## config.mk

```make
export PLATFORM = ihp-sg13g2
export DESIGN_NAME = mem_copy_engine
export DESIGN_NICKNAME = d
export VERILOG_FILES = /design/src/rtl/mem_copy_engine.sv
export SDC_FILE = /design/constraint.sdc
export NUM_CORES = 1
export LEC_CHECK = 0
export ABC_AREA = 1
export BUFFER_PORTS_ARGS = -buffer_cell sg13g2_buf_2
export CELL_PAD_IN_SITES_DETAIL_PLACEMENT = 2
export CELL_PAD_IN_SITES_GLOBAL_PLACEMENT = 2
export CORE_UTILIZATION = 35
export DETAILED_ROUTE_END_ITERATION = 8
export PLACE_DENSITY_LB_ADDON = 0.1
export SYNTH_ARGS = -nofsm -noshare
export SYNTH_HDL_FRONTEND = slang
export SYNTH_SLANG_ARGS = --single-unit
```

## constraint.sdc

```tcl
create_clock -name clk -period 1.5 [get_ports clk]
set_input_delay 0.225 -clock clk [delete_from_list [all_inputs] [get_ports clk]]
set_output_delay 0.225 -clock clk [all_outputs]
set_load 0.03 [all_outputs]
```

## src/rtl/mem_copy_engine.sv

```systemverilog
// mem_copy_engine: byte-wise block copy over a single-port memory interface.
// Each byte takes a READ cycle (address = source, capture data) followed by
// a WRITE cycle (address = destination, strobe write enable).
module mem_copy_engine #(
    parameter int unsigned ADDR_W = 8,
    parameter int unsigned DATA_W = 8
) (
    input  logic              clk,
    input  logic              reset,
    input  logic              start,
    input  logic [ADDR_W-1:0] src_addr,
    input  logic [ADDR_W-1:0] dst_addr,
    input  logic [ADDR_W-1:0] length,
    input  logic [DATA_W-1:0] mem_data_in,
    output logic [ADDR_W-1:0] mem_address,
    output logic [DATA_W-1:0] mem_data_out,
    output logic              mem_write_enable,
    output logic              busy,
    output logic              done
);

    typedef enum logic [1:0] {
        IDLE  = 2'd0,
        READ  = 2'd1,
        WRITE = 2'd2,
        DONE  = 2'd3
    } state_t;

    state_t            state;
    state_t            state_next;

    logic [ADDR_W-1:0] src_ptr;
    logic [ADDR_W-1:0] src_ptr_d;
    logic [ADDR_W-1:0] dst_ptr;
    logic [ADDR_W-1:0] dst_ptr_d;
    logic [ADDR_W-1:0] remaining;
    logic [ADDR_W-1:0] remaining_d;
    logic [ADDR_W-1:0] mem_address_d;
    logic [DATA_W-1:0] buffer;
    logic [DATA_W-1:0] buffer_d;
    logic              busy_d;
    logic              done_d;
    logic              write_enable_d;

    // State register
    always_ff @(posedge clk or posedge reset) begin
        if (reset) begin
            state <= IDLE;
        end else begin
            state <= state_next;
        end
    end

    // Next-state, datapath updates and next values of the registered outputs
    always_comb begin
        state_next    = state;
        src_ptr_d     = src_ptr;
        dst_ptr_d     = dst_ptr;
        remaining_d   = remaining;
        buffer_d      = buffer;
        mem_address_d = mem_address;

        case (state)
            IDLE: begin
                if (start) begin
                    src_ptr_d   = src_addr;
                    dst_ptr_d   = dst_addr;
                    remaining_d = length;
                    state_next  = (length == ADDR_W'(0)) ? DONE : READ;
                end
            end
            READ: begin
                buffer_d   = mem_data_in;
                src_ptr_d  = src_ptr + ADDR_W'(1);
                state_next = WRITE;
            end
            WRITE: begin
                dst_ptr_d   = dst_ptr + ADDR_W'(1);
                remaining_d = remaining - ADDR_W'(1);
                state_next  = (remaining == ADDR_W'(1)) ? DONE : READ;
            end
            DONE: begin
                state_next = IDLE;
            end
            default: begin
                state_next = IDLE;
            end
        endcase

        // Address follows the pointer owned by the upcoming state; holds otherwise
        if (state_next == READ) begin
            mem_address_d = src_ptr_d;
        end else if (state_next == WRITE) begin
            mem_address_d = dst_ptr_d;
        end

        busy_d         = (state_next == READ) || (state_next == WRITE);
        done_d         = (state_next == DONE);
        write_enable_d = (state_next == WRITE);
    end

    // Datapath and output registers
    always_ff @(posedge clk or posedge reset) begin
        if (reset) begin
            src_ptr          <= '0;
            dst_ptr          <= '0;
            remaining        <= '0;
            buffer           <= '0;
            mem_address      <= '0;
            busy             <= 1'b0;
            done             <= 1'b0;
            mem_write_enable <= 1'b0;
        end else begin
            src_ptr          <= src_ptr_d;
            dst_ptr          <= dst_ptr_d;
            remaining        <= remaining_d;
            buffer           <= buffer_d;
            mem_address      <= mem_address_d;
            busy             <= busy_d;
            done             <= done_d;
            mem_write_enable <= write_enable_d;
        end
    end

    // Write data is always the captured byte
    assign mem_data_out = buffer;

endmodule

```

== Word-level counts from Yosys, hierarchy flattened ==
Index checks and enable logic that the tools add are counted.
W data, S select, Z words.

* $add $sub $neg: 3
* Equal/unequal tests: 8
* Muxes and demuxes: 12
* Reductions and logical operators: 6

{| class="wikitable"
|+ Operators by type and width
! kind !! count
|-
| $pmux W8 S2 || 3
|-
| $mux W8 || 5
|-
| $add A8 B1 Y8 const B || 2
|-
| $eq A2 B2 Y1 const B || 4
|-
| $eq A8 B1 Y1 const B || 1
|-
| $logic_not A8 Y1 || 1
|-
| $pmux W2 S4 || 1
|-
| $sub A8 B1 Y8 const B || 1
|-
| $mux W2 || 3
|-
| $eq A2 B1 Y1 const B || 2
|-
| $reduce_bool A2 Y1 || 2
|-
| $logic_not A2 Y1 || 1
|-
| $ne A2 B2 Y1 const B || 1
|-
| $reduce_and A2 Y1 || 1
|-
| $logic_or A1 B1 Y1 || 1
|}

* Register bits after elaboration: 45
* Input port bits: 35
* Output and inout port bits: 19
* Word-level logic and storage cells: 38

== Longest topological paths before layout ==
Gate-level depths: netlist of run 1.

* Word-level depth: 7
* Depth in mapped cells: 9
* Mapped depth without buffers: 9

== Worst setup path before layout of run 1 ==
Ideal clock, no wire load.

* Path kind: input -> register
* Start: input port start
* End: register mem_address[0]
* Setup time: 0.126 ns
* Arrival: 0.925 ns
* Data required time: 1.374 ns
* Setup slack: 0.450 ns
* Stages on the path: 8
* Cells stage by stage: inv_4 -> nor2_2 -> buf_8 -> nor2_2 -> nor3_2 -> nor2_2 -> nand2_1 -> nand3_1

* Longest elaborated chain between the ends: 4
* Elaborated cells on any way between the ends: 11

{| class="wikitable"
|+ RTL lines
! element !! line !! RTL
|-
| start: declaration || 10 || <nowiki>input logic start,</nowiki>
|-
| $mux W2 or $mux W8 (tied branches) || 65 || <nowiki>if (start) begin</nowiki>
|-
| $pmux W2 S4 or $pmux W8 S2 (tied branches) || 63 || <nowiki>case (state)</nowiki>
|-
| $eq A2 B1 Y1 (tied with other cells) || 91 || <nowiki>if (state_next == READ) begin</nowiki>
|-
| $mux W8 or $reduce_bool A2 Y1 (tied branches) || -- ||
|-
| end signal: assignment || 118 || <nowiki>mem_address <= mem_address_d;</nowiki>
|-
| end: declaration || 15 || <nowiki>output logic [ADDR_W-1:0] mem_address,</nowiki>
|}

Parallel ways exist; a longest one is shown, timed or not. The select of a mux whose other input is x is not followed.
A chain may end at the register's enable or synchronous reset.

== Final worst setup path of run 1 ==
* Start: register src_ptr[0]
* End: register mem_address[6]

* Longest elaborated chain between the ends: 3

{| class="wikitable"
|+ RTL lines
! element !! line !! RTL
|-
| start: declaration || 32 || <nowiki>logic [ADDR_W-1:0] src_ptr;</nowiki>
|-
| start signal: assignment || 114 || <nowiki>src_ptr <= src_ptr_d;</nowiki>
|-
| $add A8 B1 Y8 || 74 || <nowiki>src_ptr_d = src_ptr + ADDR_W'(1);</nowiki>
|-
| $pmux W8 S2 || 63 ||
|-
| named net src_ptr_d[6] || 33 || <nowiki>logic [ADDR_W-1:0] src_ptr_d;</nowiki>
|-
| $mux W8 || 91 ||
|}

The timed path passes the listed nets, and every way through them passes these cells.

==> results of run 1 <==
==> per-layer routing <==
| metal | vias to the layer above | global-route usage | share of wire |
|---|---|---|---|
| Metal5 | - | 0 | 0 |
| Metal4 | 0 | 0 | 0.0074 |
| Metal3 | 9 | 0.105 | 0.45 |
| Metal2 | 956 | 0.167 | 0.54 |
| Metal1 | 1113 | - | - |
==> power breakdown <==
group / internal [mW] / switching [mW]
Clock: 0.227 / 0.277
Sequential: 2.35 / 0.223
Combinational: 0.553 / 0.909
==> path summary, 6_finish.rpt <==
kind | startpoint | to | slack, ns
setup / recovery | src_ptr[0]$_DFF_PP0_ | mem_address[6]$_DFFE_PP0P_ | 0.19
hold / removal | mem_data_in[1] | mem_data_out[1]$_DFFE_PP0P_ | 0.18
setup reg to reg | src_ptr[0]$_DFF_PP0_ | mem_address[6]$_DFFE_PP0P_ | 0.19
hold reg to reg | mem_address[1]$_DFFE_PP0P_ | mem_address[1]$_DFFE_PP0P_ | 0.30
max in group asynchronous | reset | mem_address[4]$_DFFE_PP0P_ | 0.77
min in group asynchronous | reset | remaining[3]$_DFFE_PP0P_ | 0.35
==> per-stage QoR <==
stage	instances	utilization	worst slack [ns]	hold WS, ns	power, mW
2_1_floorplan	278	-	0.282	0.269	3.55
3_3_place_gp	349	0.416	0.230	0.283	4.03
3_5_place_dp	349	0.416	0.112	0.293	4.08
4_1_cts	361	0.428	0.166	0.175	4.59
5_1_grt	361	0.428	0.00919	0.167	4.85
6_report	361	0.428	0.192	0.183	4.54
==> state kept, by name (all words and copies together) (netlist names) <==
name	cells
state	2
busy	1
done	1
remaining	8
mem_address	8
dst_ptr	8
src_ptr	8
mem_data_out	8
mem_write_enable	1
==> synthesized netlist by cell type (all sizes together) <==
cell type  count
a21oi         10
a22oi         11
and2           2
buf            4
dfrbpq        45
inv           40
mux2           9
nand2         53
nand2b         4
nand3         18
nand3b         1
nand4          2
nor2          33
nor2b          1
nor3           6
o21ai         36
xnor2          3
==> placed cells by master, fill, tap and decap left out <==
cell type,instances
nand4_1,2
xnor2_1,3
nor2b_1,1
nor3_2,1
dfrbpq_1,45
nand2b_1,4
and2_1,2
nand2_1,51
inv_2,1
buf_2,55
inv_1,39
a22oi_1,11
mux2_1,9
nand3b_1,1
buf_4,9
nor2_1,30
buf_1,20
nor2_2,3
nand2_2,2
nand3_1,18
o21ai_1,36
nor3_1,5
a21oi_1,10
inv_4,3
==> final cells by class <==
| type | count | area, sq um |
|---|---|---|
| Clock buffer | 9 | 131 |
| Clock inverter | 3 | 16.3 |
| Fill cell | 787 | 6590 |
| Inverter | 40 | 236 |
| Multi-Input combinational cell | 189 | 1710 |
| Sequential cell | 45 | 2200 |
| Timing Repair Buffer | 75 | 644 |
==> cell families (layout without fill, tap and decap cells) <==
logic type	Yosys count	after routing	share of synthesized area
flops	45	45	0.525
simple gates	120	120	0.230
buf+inv	44	127	0.0679
compound gates	57	57	0.128
xor+xnor	3	3	0.0104
mux	9	9	0.0389
==> worst max-delay path, delay by kind of cell (launching register included) <==
kind	cells	cell delay [ns]
compound gates	1	0.09
flops	1	0.24
simple gates	7	0.86
==> flow_summary_export.csv, run 1 <==
group,metric,value,unit
global_route,grt.overflow.total,0,
detailed_routing,wl,9790,microns
layout,area_delta_synth_final,17.7,%
detailed_routing,ant_nets,0,
detailed_routing,via_count,2078,
min_path,hold_depth,2,
synth,syn_area,0.00420,sq mm
sta,finalSetupViolCount,0,
clock_network,clk-insertion-delay-late,0.23,ns
floorplan,start_util,0.364,
flow_run,maxCapViolCount,0,
worst_setup_path,critPathLaunchType,"flip-flop",
synth,synth.avg_cell_area,15.1,sq um
worst_setup_path,worstPathCellList,"nand3_1, nor3_1, nand2_1, nand2b_1, nand3_1, o21ai_1, nand2_1, nand2_1",
worst_setup_path,cp.required,1.62,ns
synth,synth-seq-cells,45,
worst_setup_path,crit_path_frequent_cell,"nand2_1",
sta,worst_pin_slew,0.251,ns
detailed_routing,drt_iter0_drc,107,
synth,synthTopCellsByArea,"dfrbpq_1, nand2_1, o21ai_1",
global_route,grt_usage,0.0662,
detailed_routing,metal4_length,72,microns
global_route,grt_pass1_vias,2336,
sta,clock_skew,0.00605,ns
global_route,grt_pass1_wl,15600,microns
synth,yosys.area.top_type_share,0.525,
sta,rsz0062_at_grt,"no",
detailed_routing,route.detailed.vias_per_inst,5.76,
clock_network,clk_path_buf_depth,2,
worst_setup_path,cp_max_fo,5,
clock_network,cts_made_buffers,9,
placed_design,port_buffers,53,
layout,final_cell_area,0.00494,sq mm
detailed_routing,wirelength_metal2,5290,microns
sta,relSlewSlack,0.900,
detailed_routing,route.metal3.wl,4430,microns
synth,yosysWarnings,1,
layout,nets,395,
worst_setup_path,worstSetupPathType,"flip-flop to flip-flop",
sta,max_clock_freq,764,MHz
placed_design,place_congestion,0.522,
sta,fin_setup_tns,0,ns
sta,min_period,1.31,ns
floorplan,core_area,0.0115,sq mm
layout,antenna_cells,0,
detailed_routing,drt_pass1_iterations,4,
clock_network,cts_tree,"done",
clock_network,cts_resized,0,
worst_setup_path,reg2reg_depth,8,
min_path,worstHoldPathType,"input pin to flip-flop",
placed_design,dpl-instance-area,0.00479,sq mm
clock_network,cts_root_buffer,"buf_4",
pwr,p_leak,426,nW
clock_network,ctsHoldBuffers,0,
placed_design,dpl.hpwl,7850,microns
sta,finalHoldViolations,0,
floorplan,die_area,0.0209,sq mm
detailed_routing,drc,0,
worst_setup_path,endpoint_kind,"flip-flop",
detailed_routing,drt-wirelength-per-cell,27.1,microns
floorplan,die_height,145,microns
synth,synth_cells,278,
clock_network,postCtsSetupBuffers,0,
synth,ys_seq_area_frac,0.525,
global_route,grt_max_degree,9,
run_status,status,"completed",
floorplan,taps,0,
floorplan,dieWidth,145,microns
pwr,p_per_area,918,mW/mm^2
sta,drv_fanout,0,
worst_setup_path,crit_path_max_incr_delay,0.26,ns
global_route,antenna_found_initial,0,
worst_setup_path,cp_slowest_cell,"nor3_1",
pwr,ir_drop,0.00773,V
clock_network,clock-sinks,45,
floorplan,num_rows,28,
synth,synth_top_cell_by_area,"dfrbpq_1",
sta,fin_crit_sh,0.872,
layout,drive_gt1_frac,0.205,
clock_network,clk_pin_slew_worst_paths,0.05,ns
clock_network,h-tree-depth,3,
synth,synth_cell_types,24,
synth,synth_nets,313,
sta,drv_slew,0,
floorplan,ios,54,
worst_setup_path,crit_arrival,1.42,ns
Note: power is estimated with default switching activity, not from simulation.
==> run 2: changes to the inputs <==
--- a/config.mk
+++ b/config.mk
@@ -10,6 +10,7 @@
 export CELL_PAD_IN_SITES_DETAIL_PLACEMENT = 2
 export CELL_PAD_IN_SITES_GLOBAL_PLACEMENT = 2
 export CORE_UTILIZATION = 35
+export CTS_BUF_LIST = sg13g2_buf_16
 export DETAILED_ROUTE_END_ITERATION = 8
 export PLACE_DENSITY_LB_ADDON = 0.1
 export SYNTH_ARGS = -nofsm -noshare
==> run 2 against run 1 <==
Final cell count did not move; clock power rose to 2.5 times the previous value; maximum frequency barely moved; critical endpoint unchanged; largest cell class unchanged; largest power group unchanged; highest routed layer unchanged.
==> flow_summary_export.csv, run 2 (same netlist as run 1, synthesis figures left out) <==
group,metric,value,unit
run_status,status,"completed",
global_route,grt_usage,0.0671,
clock_network,clk_pin_slew_worst_paths,0.02,ns
clock_network,clk_path_buf_depth,2,
layout,final_cell_mix,"buf_2, nand2_1, dfrbpq_1",
clock_network,cts_root_buffer,"buf_16",
layout,area_delta_synth_final,24.3,%
pwr,p_per_area,1020,mW/mm^2
pwr,swShare,0.288,
detailed_routing,drt_pass1_iterations,4,
clock_network,postCtsSetupBuffers,0,
pwr,p_clk_frac,0.237,
floorplan,num_rows,28,
sta,fin_setup_tns,0,ns
detailed_routing,ant_nets,0,
clock_network,clock-sinks,45,
global_route,grt.overflow.total,0,
global_route,antenna_found_initial,0,
floorplan,ios,54,
detailed_routing,wl,9910,microns
worst_setup_path,worstSetupPathType,"flip-flop to flip-flop",
pwr,p_int,3.79,mW
detailed_routing,route.detailed.vias_per_inst,5.80,
clock_network,cts_made_buffers,9,
sta,finalHoldViolations,0,
worst_setup_path,cp_slowest_cell,"nor3_1",
global_route,grt_pass1_vias,2329,
clock_network,cts_tree,"done",
layout,drive_gt1_frac,0.205,
sta,fin_crit_sh,0.872,
sta,drv_fanout,0,
detailed_routing,drc,0,
worst_setup_path,cp_max_fo,5,
placed_design,port_buffers,53,
sta,relSlewSlack,0.894,
sta,finalSetupViolCount,0,
detailed_routing,drt_iter0_drc,147,
pwr,seq_power_share,0.486,
worst_setup_path,crit_path_frequent_cell,"nand2_1",
pwr,p_leak,418,nW
sta,rsz0062_at_grt,"no",
floorplan,taps,0,
layout,final_common_cell,"buf_2",
layout,nets,395,
worst_setup_path,cp.required,1.54,ns
floorplan,die_area,0.0209,sq mm
sta,worst_pin_slew,0.266,ns
global_route,grt_max_degree,9,
pwr,p_sw,1.53,mW
clock_network,h-tree-depth,3,
clock_network,ctsHoldBuffers,0,
layout,antenna_cells,0,
sta,clock_skew,0.00215,ns
pwr,power_frac_comb,0.277,
sta,min_period,1.31,ns
worst_setup_path,critPathLaunchType,"flip-flop",
worst_setup_path,endpoint_kind,"flip-flop",
flow_run,maxCapViolCount,0,
min_path,worstHoldPathType,"input pin to flip-flop",
clock_network,clk-insertion-delay-late,0.16,ns
detailed_routing,drt-wirelength-per-cell,27.4,microns
floorplan,die_height,145,microns
sta,max_clock_freq,764,MHz
floorplan,start_util,0.364,
worst_setup_path,crit_path_max_incr_delay,0.27,ns
layout,final_util,0.452,
clock_network,cts_resized,0,
placed_design,dpl.hpwl,7850,microns
worst_setup_path,crit_arrival,1.35,ns
sta,drv_slew,0,
placed_design,place_congestion,0.522,
detailed_routing,via_count,2093,
global_route,grt_pass1_wl,15800,microns
pwr,ir_drop,0.00779,V
floorplan,core_area,0.0115,sq mm
floorplan,dieWidth,145,microns
worst_setup_path,worstPathCellList,"nand3_1, nor3_1, nand2_1, nand2b_1, nand3_1, o21ai_1, nand2_1, nand2_1",
run 2: changes by cell type in the layout (fill, tap and decap cells not counted):
cell,previous run,this run
buf_16,0,9
buf_4,9,0
run 2: final cells by class:
type / instances / area (sq um)
Multi-Input combinational cell: 189 / 1710
Fill cell: 766 / 6310
Inverter: 40 / 236
Sequential cell: 45 / 2200
Timing Repair Buffer: 75 / 644
Clock inverter: 3 / 16.3
Clock buffer: 9 / 408
run 2: power by group through the flow:
stage	sequential [mW]	combinational, mW	clock, mW
3_5_place_dp	2.59	1.49	0
5_1_grt	2.64	1.67	1.33
4_1_cts	2.59	1.50	1.28
3_3_place_gp	2.59	1.45	0
6_report	2.58	1.47	1.26
2_1_floorplan	2.69	0.860	0
run 2: metrics by stage:
stage	area, sq um	power (mW)	cells	setup WS [ns]	hold slack, ns
6_report	5220	5.32	361	0.191	0.254
5_1_grt	5220	5.63	361	0.0247	0.244
3_5_place_dp	4790	4.08	349	0.112	0.293
3_3_place_gp	4790	4.03	349	0.230	0.283
4_1_cts	5220	5.37	361	0.174	0.243
2_1_floorplan	4200	3.55	278	0.282	0.269
run 2: path summary, 6_finish.rpt:
kind / depth (start not counted) / start / to / slack, ns
min: 2 / mem_data_in[1] / mem_data_out[1]$_DFFE_PP0P_ / 0.25
max: 8 / src_ptr[0]$_DFF_PP0_ / mem_address[6]$_DFFE_PP0P_ / 0.19
max in group asynchronous: 4 / reset / mem_address[4]$_DFFE_PP0P_ / 0.69
max reg2reg: 8 / src_ptr[0]$_DFF_PP0_ / mem_address[6]$_DFFE_PP0P_ / 0.19
min reg2reg: 2 / remaining[7]$_DFFE_PP0P_ / remaining[7]$_DFFE_PP0P_ / 0.29
min in group asynchronous: 2 / reset / remaining[3]$_DFFE_PP0P_ / 0.43
run 2: routing by layer:
layer | up-vias | routed length [microns] | track usage
Metal1 | 1114 | - | -
Metal2 | 967 | 5400 | 0.172
Metal3 | 12 | 4440 | 0.105
Metal4 | 0 | 68 | 0
Metal5 | - | 0 | 0
run 2: critical path, delay by kind of cell (launching register included):
kind	cells	cell delay, ns
flip-flops	1	0.23
AO/OA/AOI/OAI	1	0.09
AND/OR/NAND/NOR	7	0.87
==> run 3: changes to the inputs <==
--- a/config.mk
+++ b/config.mk
@@ -5,11 +5,11 @@
 export SDC_FILE = /design/constraint.sdc
 export NUM_CORES = 1
 export LEC_CHECK = 0
-export ABC_AREA = 1
 export BUFFER_PORTS_ARGS = -buffer_cell sg13g2_buf_2
+export CAP_MARGIN = 20
 export CELL_PAD_IN_SITES_DETAIL_PLACEMENT = 2
 export CELL_PAD_IN_SITES_GLOBAL_PLACEMENT = 2
-export CORE_UTILIZATION = 35
+export CORE_UTILIZATION = 36
 export CTS_BUF_LIST = sg13g2_buf_16
 export DETAILED_ROUTE_END_ITERATION = 8
 export PLACE_DENSITY_LB_ADDON = 0.1
==> run 3 against run 2 <==
Sequential share of layout area shrank 3.2 points; area after synthesis rose by 9.7%; clock power hardly changed; non-clock buffer count grew 16; register-to-register slack got worse by 0.04 ns; clock skew increased by 0.0029 ns; sequential cell count did not move; final cell count grew 5.8%; utilization up 0.46 points; critical path type unchanged; largest power group unchanged.
==> flow_summary_export.csv, run 3 <==
group,metric,value,unit
run_status,status,"completed",
sta,drv_fanout,0,
global_route,grt.busiest_layer,"Metal2",
detailed_routing,drt-wirelength-per-cell,31.2,microns
layout,nets,416,
global_route,grt.overflow.total,0,
layout,fillCellCount,835,
worst_setup_path,crit_arrival,1.39,ns
worst_setup_path,worstSetupPathType,"flip-flop to flip-flop",
synth,yosys.area.top_type_share,0.479,
worst_setup_path,crit_path_max_incr_delay,0.33,ns
worst_setup_path,r2r_start,"remaining[2]$_DFFE_PP0P_",
synth,synth_commonest_cells,"dfrbpq_1, o21ai_1, a21oi_1, nor2_1, nand2_1",
global_route,gr-usage-metal4,0.000630,
flow_run,maxCapViolCount,0,
floorplan,num_rows,29,
sta,max_clock_freq,742,MHz
clock_network,clk_path_buf_depth,2,
synth,synth.avg_cell_area,15.5,sq um
placed_design,place_congestion,0.481,
global_route,grt_usage,0.0770,
layout,final_common_cell,"buf_2",
sta,rsz0062_at_grt,"no",
worst_setup_path,endpoint_kind,"flip-flop",
detailed_routing,drt_pass1_iterations,4,
clock_network,cts_root_buffer,"buf_16",
synth,synthTopCellsByArea,"dfrbpq_1, o21ai_1, a21oi_1",
min_path,worstHoldEndpoint,"mem_data_out[2]$_DFFE_PP0P_",
pwr,p_int,3.52,mW
placed_design,dp.cells,370,
global_route,antenna_found_initial,0,
clock_network,cts_made_buffers,9,
worst_setup_path,worst-r2r-setup-slack,0.15,ns
worst_setup_path,cp_slowest_cell,"a22oi_1",
synth,ys_seq_area_frac,0.479,
global_route,grt_max_degree,9,
clock_network,clk-insertion-delay-late,0.16,ns
synth,synth_nets,332,
synth,yosysMostFrequentCell,"dfrbpq_1",
layout,drive_gt1_frac,0.181,
synth,yosysWarnings,1,
clock_network,cts_resized,0,
global_route,use_metal2,0.202,
global_route,metal3_usage,0.115,
pwr,p_clk_frac,0.262,
global_route,grt_pass1_wl,18600,microns
synth,synth-seq-cells,45,
worst_setup_path,cp_max_fo,6,
clock_network,clock-sinks,45,
floorplan,die_height,148,microns
synth,syn_area,0.00460,sq mm
layout,fin_cells,382,
pwr,p_per_area,853,mW/mm^2
layout,final_cell_area,0.00565,sq mm
worst_setup_path,worstPathCellList,"nor4_2, nand3_1, a22oi_1, or3_1, nand3_1",
worst_setup_path,cp.required,1.54,ns
floorplan,ios,54,
worst_setup_path,reg2reg_depth,5,
worst_setup_path,critPathLaunchType,"flip-flop",
layout,final_cell_mix,"buf_2, dfrbpq_1, o21ai_1",
clock_network,clk_pin_slew_worst_paths,0.02,ns
min_path,hold_depth,2,
placed_design,port_buffers,53,
clock_network,h-tree-depth,3,
synth,synth_cells,297,
sta,clock_skew,0.00505,ns
detailed_routing,ant_nets,0,
min_path,min_from,"mem_data_in[2]",
placed_design,dpl.hpwl,9190,microns
layout,antenna_cells,0,
synth,synth_top_cell_by_area,"dfrbpq_1",
floorplan,core_area,0.0124,sq mm
worst_setup_path,crit_path_frequent_cell,"nand3_1",
synth,synth_cell_types,28,
placed_design,dpl-instance-area,0.00523,sq mm
pwr,p_leak,441,nW
sta,relSlewSlack,0.858,
pwr,ir_drop,0.0118,V
sta,drv_slew,0,
min_path,worstHoldPathType,"input pin to flip-flop",
clock_network,postCtsSetupBuffers,0,
pwr,finalPower,4.82,mW
detailed_routing,drc,0,
floorplan,dieWidth,148,microns
sta,finalHoldViolations,0,
global_route,grt_pass1_vias,2685,
detailed_routing,via_count,2421,
sta,min_period,1.35,ns
sta,worst_pin_slew,0.357,ns
pwr,power_frac_comb,0.223,
detailed_routing,drt_iter0_drc,117,
sta,finalSetupViolCount,0,
layout,area_delta_synth_final,22.7,%
worst_setup_path,reg2reg_to,"mem_address[7]$_DFFE_PP0P_",
sta,fin_setup_tns,0,ns
clock_network,cts_tree,"done",
detailed_routing,route.detailed.vias_per_inst,6.34,
floorplan,start_util,0.372,
pwr,seq_power_share,0.515,
detailed_routing,wl,11900,microns
synth,dominantRegCellSynth,"dfrbpq_1",
pwr,p_sw,1.31,mW
pwr,swShare,0.271,
floorplan,die_area,0.0219,sq mm
sta,fin_crit_sh,0.899,
clock_network,ctsHoldBuffers,0,
floorplan,taps,0,
run 3: cell count changes after synthesis, moves of 4 or more:
cell      previous run  this run
nand2_1             51        17
a21oi_1             10        30
inv_1               36        16
buf_1                1        13
nand2b_1             4        16
o21ai_1             36        43
a221oi_1             0         4
and4_1               0         4
mux2_1               9        13
nor4_1               0         4
run 3: area by class of cell:
class | instances | area [sq um] | share of cell area
timing repair buffer | 91 | 762 | 0.135
clock buffer | 9 | 408 | 0.0722
inverter | 16 | 87.1 | 0.0154
multi-input combinational | 218 | 2170 | 0.385
clock inverter | 3 | 16.3 | 0.00289
sequential | 45 | 2200 | 0.390
run 3: per-stage QoR:
stage / setup slack (ns) / hold slack, ns / utilization
finish: 0.152 / 0.254 / 0.457
global route: 0.0512 / 0.228 / 0.457
CTS: 0.172 / 0.237 / 0.457
detailed placement: 0.0814 / 0.310 / 0.423
global placement: 0.160 / 0.309 / 0.423
floorplan: 0.282 / 0.290 / -
run 3: worst max-delay path, delay by kind of cell, from the launching register on:
family          cells  cell delay, ns
simple gates        4            0.66
compound gates      1            0.33
flops               1            0.22
run 3: power groups by stage:
stage / Combinational, mW / Sequential (mW) / Clock, mW
2_1_floorplan: 0.643 / 2.49 / 0
3_3_place_gp: 1.06 / 2.48 / 0
3_5_place_dp: 1.09 / 2.49 / 0
6_report: 1.07 / 2.48 / 1.27
5_1_grt: 1.21 / 2.53 / 1.33
4_1_cts: 1.09 / 2.48 / 1.28
run 3: worst max-delay path by stage:
stage,to,cells after the start,slack [ns],startpoint
2_1_floorplan,busy$_DFF_PP0_,1,0.28,reset
3_3_place_gp,mem_address[7]$_DFFE_PP0P_,6,0.16,length[2]
3_5_place_dp,mem_address[7]$_DFFE_PP0P_,6,0.08,length[2]
4_1_cts,mem_address[7]$_DFFE_PP0P_,5,0.17,remaining[2]$_DFFE_PP0P_
5_1_grt,mem_address[2]$_DFFE_PP0P_,5,0.05,remaining[2]$_DFFE_PP0P_
6_report,mem_address[7]$_DFFE_PP0P_,5,0.15,remaining[2]$_DFFE_PP0P_
run 3: metal layers:
layer | vias up | wire (microns)
Metal1 | 1263 | -
Metal2 | 1131 | 6660
Metal3 | 27 | 5100
Metal4 | 0 | 138
Metal5 | - | 0
run 3: cell families (layout without fill, tap and decap cells):
| group | after synthesis | after routing | share of synthesized area |
|---|---|---|---|
| DFF | 45 | 45 | 0.479 |
| muxes | 13 | 13 | 0.0512 |
| buffers and inverters | 34 | 119 | 0.0493 |
| AOI/OAI and AO/OA | 91 | 91 | 0.191 |
| and+or+nand+nor | 114 | 114 | 0.230 |
